==> src/rtl/sap_microsequencer.sv <==
// SAP-1 variable-length T-state microsequencer: Moore control decode, retired-instruction count, halt flag.
// Optional build macro SINGLE_STEP_EN adds run/step inputs and a WAIT state between instructions.
module sap_microsequencer #(
    parameter int FIXED_LEN = 0,
    parameter int CNT_W     = 8
) (
    input  logic             clk,
    input  logic             low_clr,
`ifdef SINGLE_STEP_EN
    input  logic             run,
    input  logic             step,
`endif
    input  logic [3:0]       op_code,
    output logic             inc,
    output logic             pc_out_en,
    output logic             low_ld_mar,
    output logic             low_mem_out_en,
    output logic             low_ld_ir,
    output logic             low_ir_out_en,
    output logic             low_ld_acc,
    output logic             acc_out_en,
    output logic             sub_add,
    output logic             subadd_out_en,
    output logic             low_ld_b_reg,
    output logic             low_ld_out_reg,
    output logic             low_halt,
    output logic [5:0]       t_state,
    output logic             instr_done,
    output logic [CNT_W-1:0] instr_count
);

    localparam logic [3:0] OP_LDA = 4'h0;
    localparam logic [3:0] OP_ADD = 4'h1;
    localparam logic [3:0] OP_SUB = 4'h2;
    localparam logic [3:0] OP_OUT = 4'hE;
    localparam logic [3:0] OP_HLT = 4'hF;

    // 4-bit encoding leaves codes 8..15 unused; they fall into the default recovery branch.
    typedef enum logic [3:0] {
        S_T1   = 4'd0,
        S_T2   = 4'd1,
        S_T3   = 4'd2,
        S_T4   = 4'd3,
        S_T5   = 4'd4,
        S_T6   = 4'd5,
        S_HALT = 4'd6,
        S_WAIT = 4'd7
    } state_t;

    state_t state;
    state_t state_nxt;
    state_t last_state;
    state_t done_target;
    state_t after_instr;
    logic   exec_active;

`ifdef SINGLE_STEP_EN
    logic [2:0] step_sync;
    logic       step_rise;

    always_ff @(negedge clk or negedge low_clr) begin
        if (!low_clr) begin
            step_sync <= 3'b000;
        end else begin
            step_sync <= {step_sync[1:0], step};
        end
    end

    assign step_rise   = step_sync[1] & ~step_sync[2];
    assign after_instr = run ? S_T1 : S_WAIT;
`else
    assign after_instr = S_T1;
`endif

    // Falling-edge state register keeps the Moore outputs stable across the datapath's rising edge.
    always_ff @(negedge clk or negedge low_clr) begin
        if (!low_clr) begin
            state       <= S_T1;
            instr_count <= '0;
        end else begin
            state <= state_nxt;
            if (instr_done && (instr_count != {CNT_W{1'b1}})) begin
                instr_count <= instr_count + CNT_W'(1);
            end
        end
    end

    always_comb begin
        last_state = S_T3;
        case (op_code)
            OP_LDA:         last_state = S_T5;
            OP_ADD, OP_SUB: last_state = S_T6;
            OP_OUT, OP_HLT: last_state = S_T4;
            default:        last_state = S_T3;
        endcase
        if ((FIXED_LEN != 0) && (op_code != OP_HLT)) begin
            last_state = S_T6;
        end
    end

    assign instr_done  = (state == last_state);
    assign exec_active = (state <= last_state);
    assign done_target = ((state == S_T4) && (op_code == OP_HLT)) ? S_HALT : after_instr;

    always_comb begin
        state_nxt = S_T1;
        case (state)
            S_T1:   state_nxt = S_T2;
            S_T2:   state_nxt = S_T3;
            S_T3:   state_nxt = instr_done ? done_target : S_T4;
            S_T4:   state_nxt = instr_done ? done_target : S_T5;
            S_T5:   state_nxt = instr_done ? done_target : S_T6;
            S_T6:   state_nxt = done_target;
            S_HALT: state_nxt = S_HALT;
`ifdef SINGLE_STEP_EN
            S_WAIT: state_nxt = (run || step_rise) ? S_T1 : S_WAIT;
`else
            S_WAIT: state_nxt = S_T1;
`endif
            default: state_nxt = S_T1;
        endcase
    end

    // Control decode: every line idle unless the current T-state asserts it.
    always_comb begin
        inc            = 1'b0;
        pc_out_en      = 1'b0;
        low_ld_mar     = 1'b1;
        low_mem_out_en = 1'b1;
        low_ld_ir      = 1'b1;
        low_ir_out_en  = 1'b1;
        low_ld_acc     = 1'b1;
        acc_out_en     = 1'b0;
        sub_add        = 1'b0;
        subadd_out_en  = 1'b0;
        low_ld_b_reg   = 1'b1;
        low_ld_out_reg = 1'b1;
        low_halt       = 1'b1;
        t_state        = 6'b000000;
        case (state)
            S_T1: begin
                t_state    = 6'b000001;
                pc_out_en  = 1'b1;
                low_ld_mar = 1'b0;
            end
            S_T2: begin
                t_state = 6'b000010;
                inc     = 1'b1;
            end
            S_T3: begin
                t_state        = 6'b000100;
                low_mem_out_en = 1'b0;
                low_ld_ir      = 1'b0;
            end
            S_T4: begin
                t_state = 6'b001000;
                if (exec_active) begin
                    case (op_code)
                        OP_LDA, OP_ADD, OP_SUB: begin
                            low_ir_out_en = 1'b0;
                            low_ld_mar    = 1'b0;
                        end
                        OP_OUT: begin
                            acc_out_en     = 1'b1;
                            low_ld_out_reg = 1'b0;
                        end
                        default: ;
                    endcase
                end
            end
            S_T5: begin
                t_state = 6'b010000;
                if (exec_active) begin
                    case (op_code)
                        OP_LDA: begin
                            low_mem_out_en = 1'b0;
                            low_ld_acc     = 1'b0;
                        end
                        OP_ADD, OP_SUB: begin
                            low_mem_out_en = 1'b0;
                            low_ld_b_reg   = 1'b0;
                            sub_add        = (op_code == OP_SUB);
                        end
                        default: ;
                    endcase
                end
            end
            S_T6: begin
                t_state = 6'b100000;
                if (exec_active && ((op_code == OP_ADD) || (op_code == OP_SUB))) begin
                    subadd_out_en = 1'b1;
                    low_ld_acc    = 1'b0;
                    sub_add       = (op_code == OP_SUB);
                end
            end
            S_HALT: low_halt = 1'b0;
            default: ;
        endcase
    end

endmodule

==> config.mk <==
export PLATFORM = asap7
export DESIGN_NAME = sap_microsequencer
export DESIGN_NICKNAME = d
export VERILOG_FILES = /design/src/rtl/sap_microsequencer.sv
export SDC_FILE = /design/constraint.sdc
export NUM_CORES = 1
export LEC_CHECK = 0
export BUFFER_PORTS_ARGS = -buffer_cell BUFx3_ASAP7_75t_R
export CELL_PAD_IN_SITES_DETAIL_PLACEMENT = 1
export CELL_PAD_IN_SITES_GLOBAL_PLACEMENT = 1
export CORE_MARGIN = 2
export CORE_UTILIZATION = 40
export CORNER = TC
export CTS_CLUSTER_DIAMETER = 5
export DETAILED_ROUTE_END_ITERATION = 8
export HOLD_SLACK_MARGIN = 12.0
export PLACE_DENSITY = 0.92
export SYNTH_ARGS = -nofsm -noshare
export SYNTH_HDL_FRONTEND = slang
export SYNTH_SLANG_ARGS = --single-unit
==> constraint.sdc <==
# times in ps, capacitances in fF
create_clock -name clk -period 430 [get_ports clk]
set_input_delay 43 -clock clk [delete_from_list [all_inputs] [get_ports clk]]
set_output_delay 43 -clock clk [all_outputs]
set_load 10 [all_outputs]
==> out/metrics.yaml, run 1 <==
logic_synthesis:
  synth_comb_area_leader: "simple AND/OR/NAND/NOR gates"
  synth_fa_ha_area_share_pct: 0
  syn-cell-area_um2: 11.5
  synth-compound-area-share_pct: 12.1
  synth_xor_area_share_pct: 7.51
  synth-simple-area-share_pct: 30.9
  syn_avg_cell_area_um2: 0.123
  syn_inst: 93
  synth_cell_types: 28
  seq_area_frac_synth_pct: 36.4
  ys_ff_latch: 11
  yosys_warnings: 1
floorplanning:
  initial_core_util_pct: 42.2
  io_pins: 34
  fp.dieH_um: 9.35
  die_w_um: 9.35
  row_count: 19
clock_tree:
  cts_setup_buffers: 15
  ctsResizeCount: 84
  cts_made_buffers: 3
  clk_path_buf_depth: 2
  hold_buffers: 0
  clock_tree.root_cell: "BUFx2"
  htree_levels: 1
  clock_sinks: 11
placed_design:
  place_congestion: 0.484
  pre_cts_slack_ps: -73.2
  port_buffers: 33
  dp_hpwl_um: 301
status:
  toolErrorMsg: "[ERROR DPL-0033] detailed placement checks failed during check placement."
  lastStage: "clock tree synthesis (4_1_cts)"
  outcome: "did not finish"
==> synth_stat cells <==
library cell,count,area (um2)
AND2x2,4,0.350
AND3x1,10,0.875
AND3x2,1,0.102
AND4x2,1,0.117
AO21x1,2,0.175
AO21x2,1,0.102
AO32x1,1,0.117
AOI211x1,1,0.175
AOI21x1,2,0.233
BUFx2,6,0.437
BUFx3,1,0.0875
BUFx6f,1,0.146
DFFASRHQNx1,11,4.17
INVx1,18,0.787
NAND2x1,3,0.262
NOR2x1,3,0.262
NOR3x1,1,0.160
OA21x2,2,0.204
OAI21x1,2,0.233
OAI22x1,1,0.146
OR2x2,5,0.437
OR2x4,1,0.117
OR3x1,5,0.437
OR4x1,3,0.306
OR5x1,1,0.117
TIEHIx1,1,0.0437
XNOR2x1,4,0.700
XNOR2x2,1,0.160
==> stage by stage <==
| stage | cell area [um2] | utilization (%) | hold slack [ps] | cells | setup TNS (ps) |
|---|---|---|---|---|---|
| detailed placement | 17.6 | 65.0 | 66.0 | 184 | -951 |
| global placement | 17.6 | 65.0 | 63.4 | 184 | -828 |
| floorplan | 12.8 | - | 61.5 | 103 | -760 |
==> cell families after synthesis <==
kind of cell    count (synthesis)
flops                          11
buf+inv                        26
compound gates                 12
other cells                     1
simple gates                   38
xor+xnor                        5
==> run 2: changes to the inputs <==
==> config.mk (replaced) <==
export PLATFORM = asap7
export DESIGN_NAME = sap_microsequencer
export DESIGN_NICKNAME = d
export VERILOG_FILES = /design/src/rtl/sap_microsequencer.sv
export SDC_FILE = /design/constraint.sdc
export NUM_CORES = 1
export LEC_CHECK = 0
export BUFFER_PORTS_ARGS = -buffer_cell BUFx3_ASAP7_75t_R
export CORE_AREA = 2 2 10.1 10.3
export CORNER = TC
export DETAILED_ROUTE_END_ITERATION = 8
export DIE_AREA = 0 0 12.1 12.3
export PLACE_DENSITY_LB_ADDON = 0.15
export SYNTH_ARGS = -nofsm -noshare
export SYNTH_HDL_FRONTEND = slang
export SYNTH_SLANG_ARGS = --single-unit
==> run 2 against run 1 <==
  * The flow now finishes, with violations (setup timing)
  * Synthesized cell count unchanged
  * Area after synthesis unchanged
==> out/metrics.yaml, run 2 <==
pwr:
  leakage_uw: 0.0305
  intPower_uw: 245
  p_per_area_nw_per_um2: 17900
  combPwrFrac_pct: 80.7
  p_clk_share_pct: 6.6
  p_sw_uw: 215
  swShare_pct: 46.6
  p_seq_share_pct: 12.7
  ir_drop_mv: 2.68
global_routing:
  grt_pass1_vias: 1157
  grtUsageTotal_pct: 2.89
  grt_pass1_wl_um: 557
  overflow: 0
  grt_max_degree: 12
floorplanning:
  core_region_area_um2: 65.2
  dieArea_um2: 149
  row_count: 30
  fp.dieH_um: 12.3
  initial_core_util_pct: 17.6
  io_pins: 34
  die_w_um: 12.1
cells_and_area:
  antennaDiodeCount: 0
  largest_reg_flops: 8
  final_common_cell: "BUFx6f"
  fin_util_pct: 39.3
  drive_above_1_share_pct: 62.8
  area_growth_pct: 124
  nets: 190
  final_area_um2: 25.6
  largest_registers: "instr_count: 8 flops, state: 3 flops"
  mostFrequentLayoutCells: "BUFx6f (31), BUFx3 (29), INVx1 (17)"
  top_register: "instr_count"
min_path:
  holdCritStartpoint: "instr_count[7]"
  hp-class: "register to register"
logic_synthesis:
  synth_commonest_cells: "INVx1 (18), DFFASRHQNx1 (11), AND3x1 (10)"
  ys_ff_latch: 11
  syn_inst: 93
  syn_avg_cell_area_um2: 0.123
  synth_cell_types: 28
  synth_top_area_share_pct: 36.4
  yosys.area.top_type: "DFFASRHQNx1"
  netlist_top_cells_area: "DFFASRHQNx1 (36%), AND3x1 (7.6%), INVx1 (6.9%), XNOR2x1 (6.1%), BUFx2 (3.8%)"
  synth_most_common_cell: "INVx1"
  syn-cell-area_um2: 11.5
  synth_ff_type: "DFFASRHQNx1"
  synth-async-reset-ratio_pct: 100
  seq_area_frac_synth_pct: 36.4
  yosys_warnings: 1
route:
  routedWlPerCell_um: 1.43
  drt_iter0_drc: 3
  vias: 1119
  firstDrtPassIters: 2
  drcViolationCount: 0
  via_per_inst: 4.60
  antenna_left: 0
  routed_wl_um: 347
clock_tree:
  htree_levels: 1
  hold_buffers: 0
  cts_tree: "built"
  cts_made_buffers: 3
  clkLatencyLatePin_ps: 54
  clock_tree.root_cell: "BUFx2"
  clk_path_buf_depth: 2
  clock_sinks: 11
  path_clk_slew_ps: 12
setup_path:
  end_kind: "output port"
  worstSetupStartpointType: "register"
  worstPathArrival_ps: 508
  path_max_fanout: 4
  critical_path_class: "register to output port"
  crit_start: "state[1]"
  critPathRequiredTime_ps: 387
  reg2reg_from: "state[1]"
placed_design:
  place_congestion: 0.522
  dp_hpwl_um: 278
  placed_area_um2: 18.5
  port_buffers: 33
status:
  violations: "setup timing"
  outcome: "complete, but fails checks"
timing:
  hold_violations: 0
  setup_viol: 30
  rsz0062_at_grt: "true"
  tightest_slew_ps: 59.2
  hold_slack_ps: 70.6
  setup_ws_ps: -121
  finClkSkew_ps: 4.38
  slew_headroom_pct: 81.5
  final-max-slew-violation-count: 0
run:
  maxCapViolations: 0
==> run 2: through the flow <==
stage	setup TNS [ps]	power (uW)	std cells	worst slack, ps
finish	-2015	460	243	-121
global route	-2211	476	243	-130
CTS	-1867	420	237	-123
detailed placement	-1117	321	211	-77.3
global placement	-1100	321	211	-74.7
floorplan	-760	257	103	-70.0
==> run 2: kinds of logic after synthesis <==
group	share of synthesized area, %
other	0.382
AO/OA/AOI/OAI	12.1
AND/OR/NAND/NOR	30.9
buffers and inverters	12.7
XOR/XNOR	7.51
flip-flops	36.4
==> run 2: final timing paths <==
| kind | endpoint | slack [ps] | cells after the start |
|---|---|---|---|
| setup / recovery | low_ld_acc | -121 | 7 |
| hold / removal | instr_count[6] | 71 | 2 |
| setup reg to reg | instr_count[3] | 113 | 10 |
| hold reg to reg | instr_count[6] | 71 | 2 |
| max in group asynchronous | state[2] | 214 | 1 |
| min in group asynchronous | state[1] | 200 | 1 |
==> run 2: worst max-delay path: stages, from the launching register on <==
cell and delay [ps]:
DFFASRHQNx1 72, BUFx3 30, NOR3x1 15, OAI22x1 15, AO21x2 30, OR2x6 27
OA21x2 25, BUFx6f 23
==> run 2: final cells by class <==
class	instances	area, um2
Fill cell	329	39.5
Timing Repair Buffer	74	10.6
Multi-Input combinational cell	55	6.88
Sequential cell	11	4.17
Tap cell	60	1.75
Inverter	17	1.02
Clock inverter	12	0.525
Tie cell	11	0.481
Clock buffer	3	0.219
==> run 2: power groups by stage <==
stage | Combinational (uW) | Sequential, uW | Clock (uW)
final | 371 | 58.3 | 30.5
after global placement | 254 | 61.2 | 6.34
after detailed placement | 253 | 61.6 | 6.34
after CTS | 330 | 58.3 | 31.4
after global routing | 383 | 59.3 | 34.6
after floorplan | 193 | 57.9 | 6.34
==> run 2: metal layers <==
layer  vias up  track usage, %  wire (um)
M1         457               -          -
M2         590            5.29        120
M3          57            5.20        159
M4          15            2.14         51
M5           0            1.71         15
M6           0               0          0
M7           -               0          0
==> run 2: repair_timing <==
item                       CTS  global route
resized for setup           73            32
setup buffers               12             7
pin swaps                    9             7
cloned                       0             0
setup endpoints to repair   27            34
No activity file was read; power rests on OpenSTA's default activity.
==> run 3: changes to the inputs <==
--- a/config.mk
+++ b/config.mk
@@ -10,7 +10,6 @@
 export CORNER = TC
 export DETAILED_ROUTE_END_ITERATION = 8
 export DIE_AREA = 0 0 12.1 12.3
-export PLACE_DENSITY_LB_ADDON = 0.15
 export SYNTH_ARGS = -nofsm -noshare
 export SYNTH_HDL_FRONTEND = slang
 export SYNTH_SLANG_ARGS = --single-unit
==> run 3 against run 2 <==
  * The run still ends with setup timing unresolved
  * Power about the same
  * Global-route usage shrank 0.092 points
  * Count of clock-buffer cells in the layout unchanged
  * Critical path depth unchanged
  * Sequential share of layout area about the same
  * Design area fell by 0.17%
  * Sequential cell count is the same
  * Sequential power fell by 2%
  * Clock skew barely moved
  * Largest cell class unchanged
  * Largest power group unchanged
==> out/metrics.yaml, run 3 (synthesis gave the netlist of run 2 again) <==
setup_path:
  worstPathArrival_ps: 505
  worst_path_largest_cell_delay_ps: 64
  path_cells: "INVx2 -> AND3x4 -> OAI22x1 -> AO21x2 -> OR2x6 -> OA21x2 -> BUFx6f"
  reg2reg_slack_ps: 110
  critPathRequiredTime_ps: 387
  critical_path_class: "register to output port"
  critical_path.top_delay_family: "compound AO/OA/AOI/OAI gates"
  cp.buffers_inverters: 2
  end_kind: "output port"
  worstSetupStartpointType: "register"
  cp_slowest_cell: "DFFASRHQNx1"
  path_max_fanout: 5
timing:
  rsz0062_at_grt: "true"
  setup_viol: 28
  setup_ws_ps: -118
  hold_violations: 0
  finClkSkew_ps: 4.42
  final-max-slew-violation-count: 0
  slew_headroom_pct: 78.1
  tightest_slew_ps: 70.0
floorplanning:
  core_region_area_um2: 65.2
  fp.dieH_um: 12.3
  die_w_um: 12.1
  initial_core_util_pct: 17.6
  dieArea_um2: 149
  row_count: 30
  io_pins: 34
clock_tree:
  clock_sinks: 11
  path_clk_slew_ps: 12
  hold_buffers: 0
  clk_path_buf_depth: 2
  clkLatencyLatePin_ps: 54
  clock_tree.root_cell: "BUFx2"
  cts_tree: "built"
  cts_made_buffers: 3
  htree_levels: 1
cells_and_area:
  nets: 190
  fin_util_pct: 39.3
  area_growth_pct: 123
  drive_above_1_share_pct: 62.3
  largest_reg_flops: 8
  fin_cells: 243
  top_register: "instr_count"
  mostFrequentLayoutCells: "BUFx3 (29), BUFx6f (29), INVx1 (17)"
  antennaDiodeCount: 0
  largest_registers: "instr_count: 8 flops, state: 3 flops"
status:
  violations: "setup timing"
  outcome: "complete, but fails checks"
global_routing:
  grtUsageTotal_pct: 2.80
  use_m4_pct: 1.45
  grtUsagem3_pct: 5.77
  overflow: 0
  grt_max_degree: 12
  use_m2_pct: 4.51
  top_usage_layer: "M3"
  grt_pass1_wl_um: 537
  grt_pass1_vias: 1170
route:
  drt_iter0_drc: 1
  via_per_inst: 4.70
  antenna_left: 0
  vias: 1142
  routedWlPerCell_um: 1.42
  routed_wl_um: 345
  firstDrtPassIters: 3
  drcViolationCount: 0
placed_design:
  dp.cells: 209
  dp_hpwl_um: 255
  place_congestion: 0.509
  pre_cts_slack_ps: -73.4
  port_buffers: 33
run:
  maxCapViolations: 0
pwr:
  p_total_uw: 460
  p_per_area_nw_per_um2: 18000
  ir_drop_mv: 3.49
  leakage_uw: 0.0304
min_path:
  hp-class: "register to register"
run 3: cell types whose count changed in the layout (fill, tap and decap cells not counted):
cell,before,now
AND3x1,4,5
AND2x4,0,2
INVx4,0,1
AND2x2,4,2
AND3x4,7,6
INVx3,1,0
BUFx6f,31,29
BUFx4f,1,3
run 3: repair_timing:
| item | in CTS | in global routing |
|---|---|---|
| setup endpoints to repair | 32 | 35 |
| setup buffers | 14 | 11 |
| gates resized for setup | 92 | 16 |
| pin swaps | 17 | 10 |
run 3: worst paths after layout:
check | from | cells past startpoint | end
worst min register to register | instr_count[5] | 2 | instr_count[5]
min in group asynchronous | low_clr | 1 | instr_count[7]
worst min-delay path | instr_count[5] | 2 | instr_count[5]
max in group asynchronous | low_clr | 1 | instr_count[0]
worst max-delay path | state[2] | 7 | low_ld_acc
worst max register to register | instr_count[2] | 8 | instr_count[1]
run 3: layout make-up:
| type | instances | area (um2) |
|---|---|---|
| Clock inverter | 12 | 0.525 |
| Clock buffer | 3 | 0.219 |
| Sequential cell | 11 | 4.17 |
| Tap cell | 60 | 1.75 |
| Multi-Input combinational cell | 55 | 6.88 |
| Inverter | 17 | 1.04 |
| Fill cell | 291 | 39.6 |
| Timing Repair Buffer | 74 | 10.5 |
| Tie cell | 11 | 0.481 |
run 3: per-stage QoR:
stage / hold WS [ps] / cell area, um2 / setup TNS, ps
6_report: 71.9 / 25.6 / -1694
2_1_floorplan: 61.5 / 12.8 / -760
5_1_grt: 73.8 / 25.6 / -1893
4_1_cts: 71.9 / 24.3 / -1612
3_5_place_dp: 65.8 / 18.4 / -959
3_3_place_gp: 65.2 / 18.4 / -908
run 3: worst register-to-register path, delay by kind of cell, from the launching register on:
| kind | cells | stage delay, ps |
|---|---|---|
| AND/OR/NAND/NOR | 5 | 167 |
| flip-flops | 1 | 64 |
| buffers and inverters | 2 | 42 |
| XOR/XNOR | 1 | 24 |
run 3: power breakdown:
group | switching (uW) | leakage (uW) | internal [uW]
sequential | 9.25 | 0.00191 | 47.8
combinational | 187 | 0.0280 | 185
clock | 18.7 | 0.000512 | 11.9
run 3: routing by layer:
metal	vias up	wire (um)
M2	579	105
M4	36	34
M1	456	-
M7	-	0
M3	71	173
M6	0	0
M5	0	31
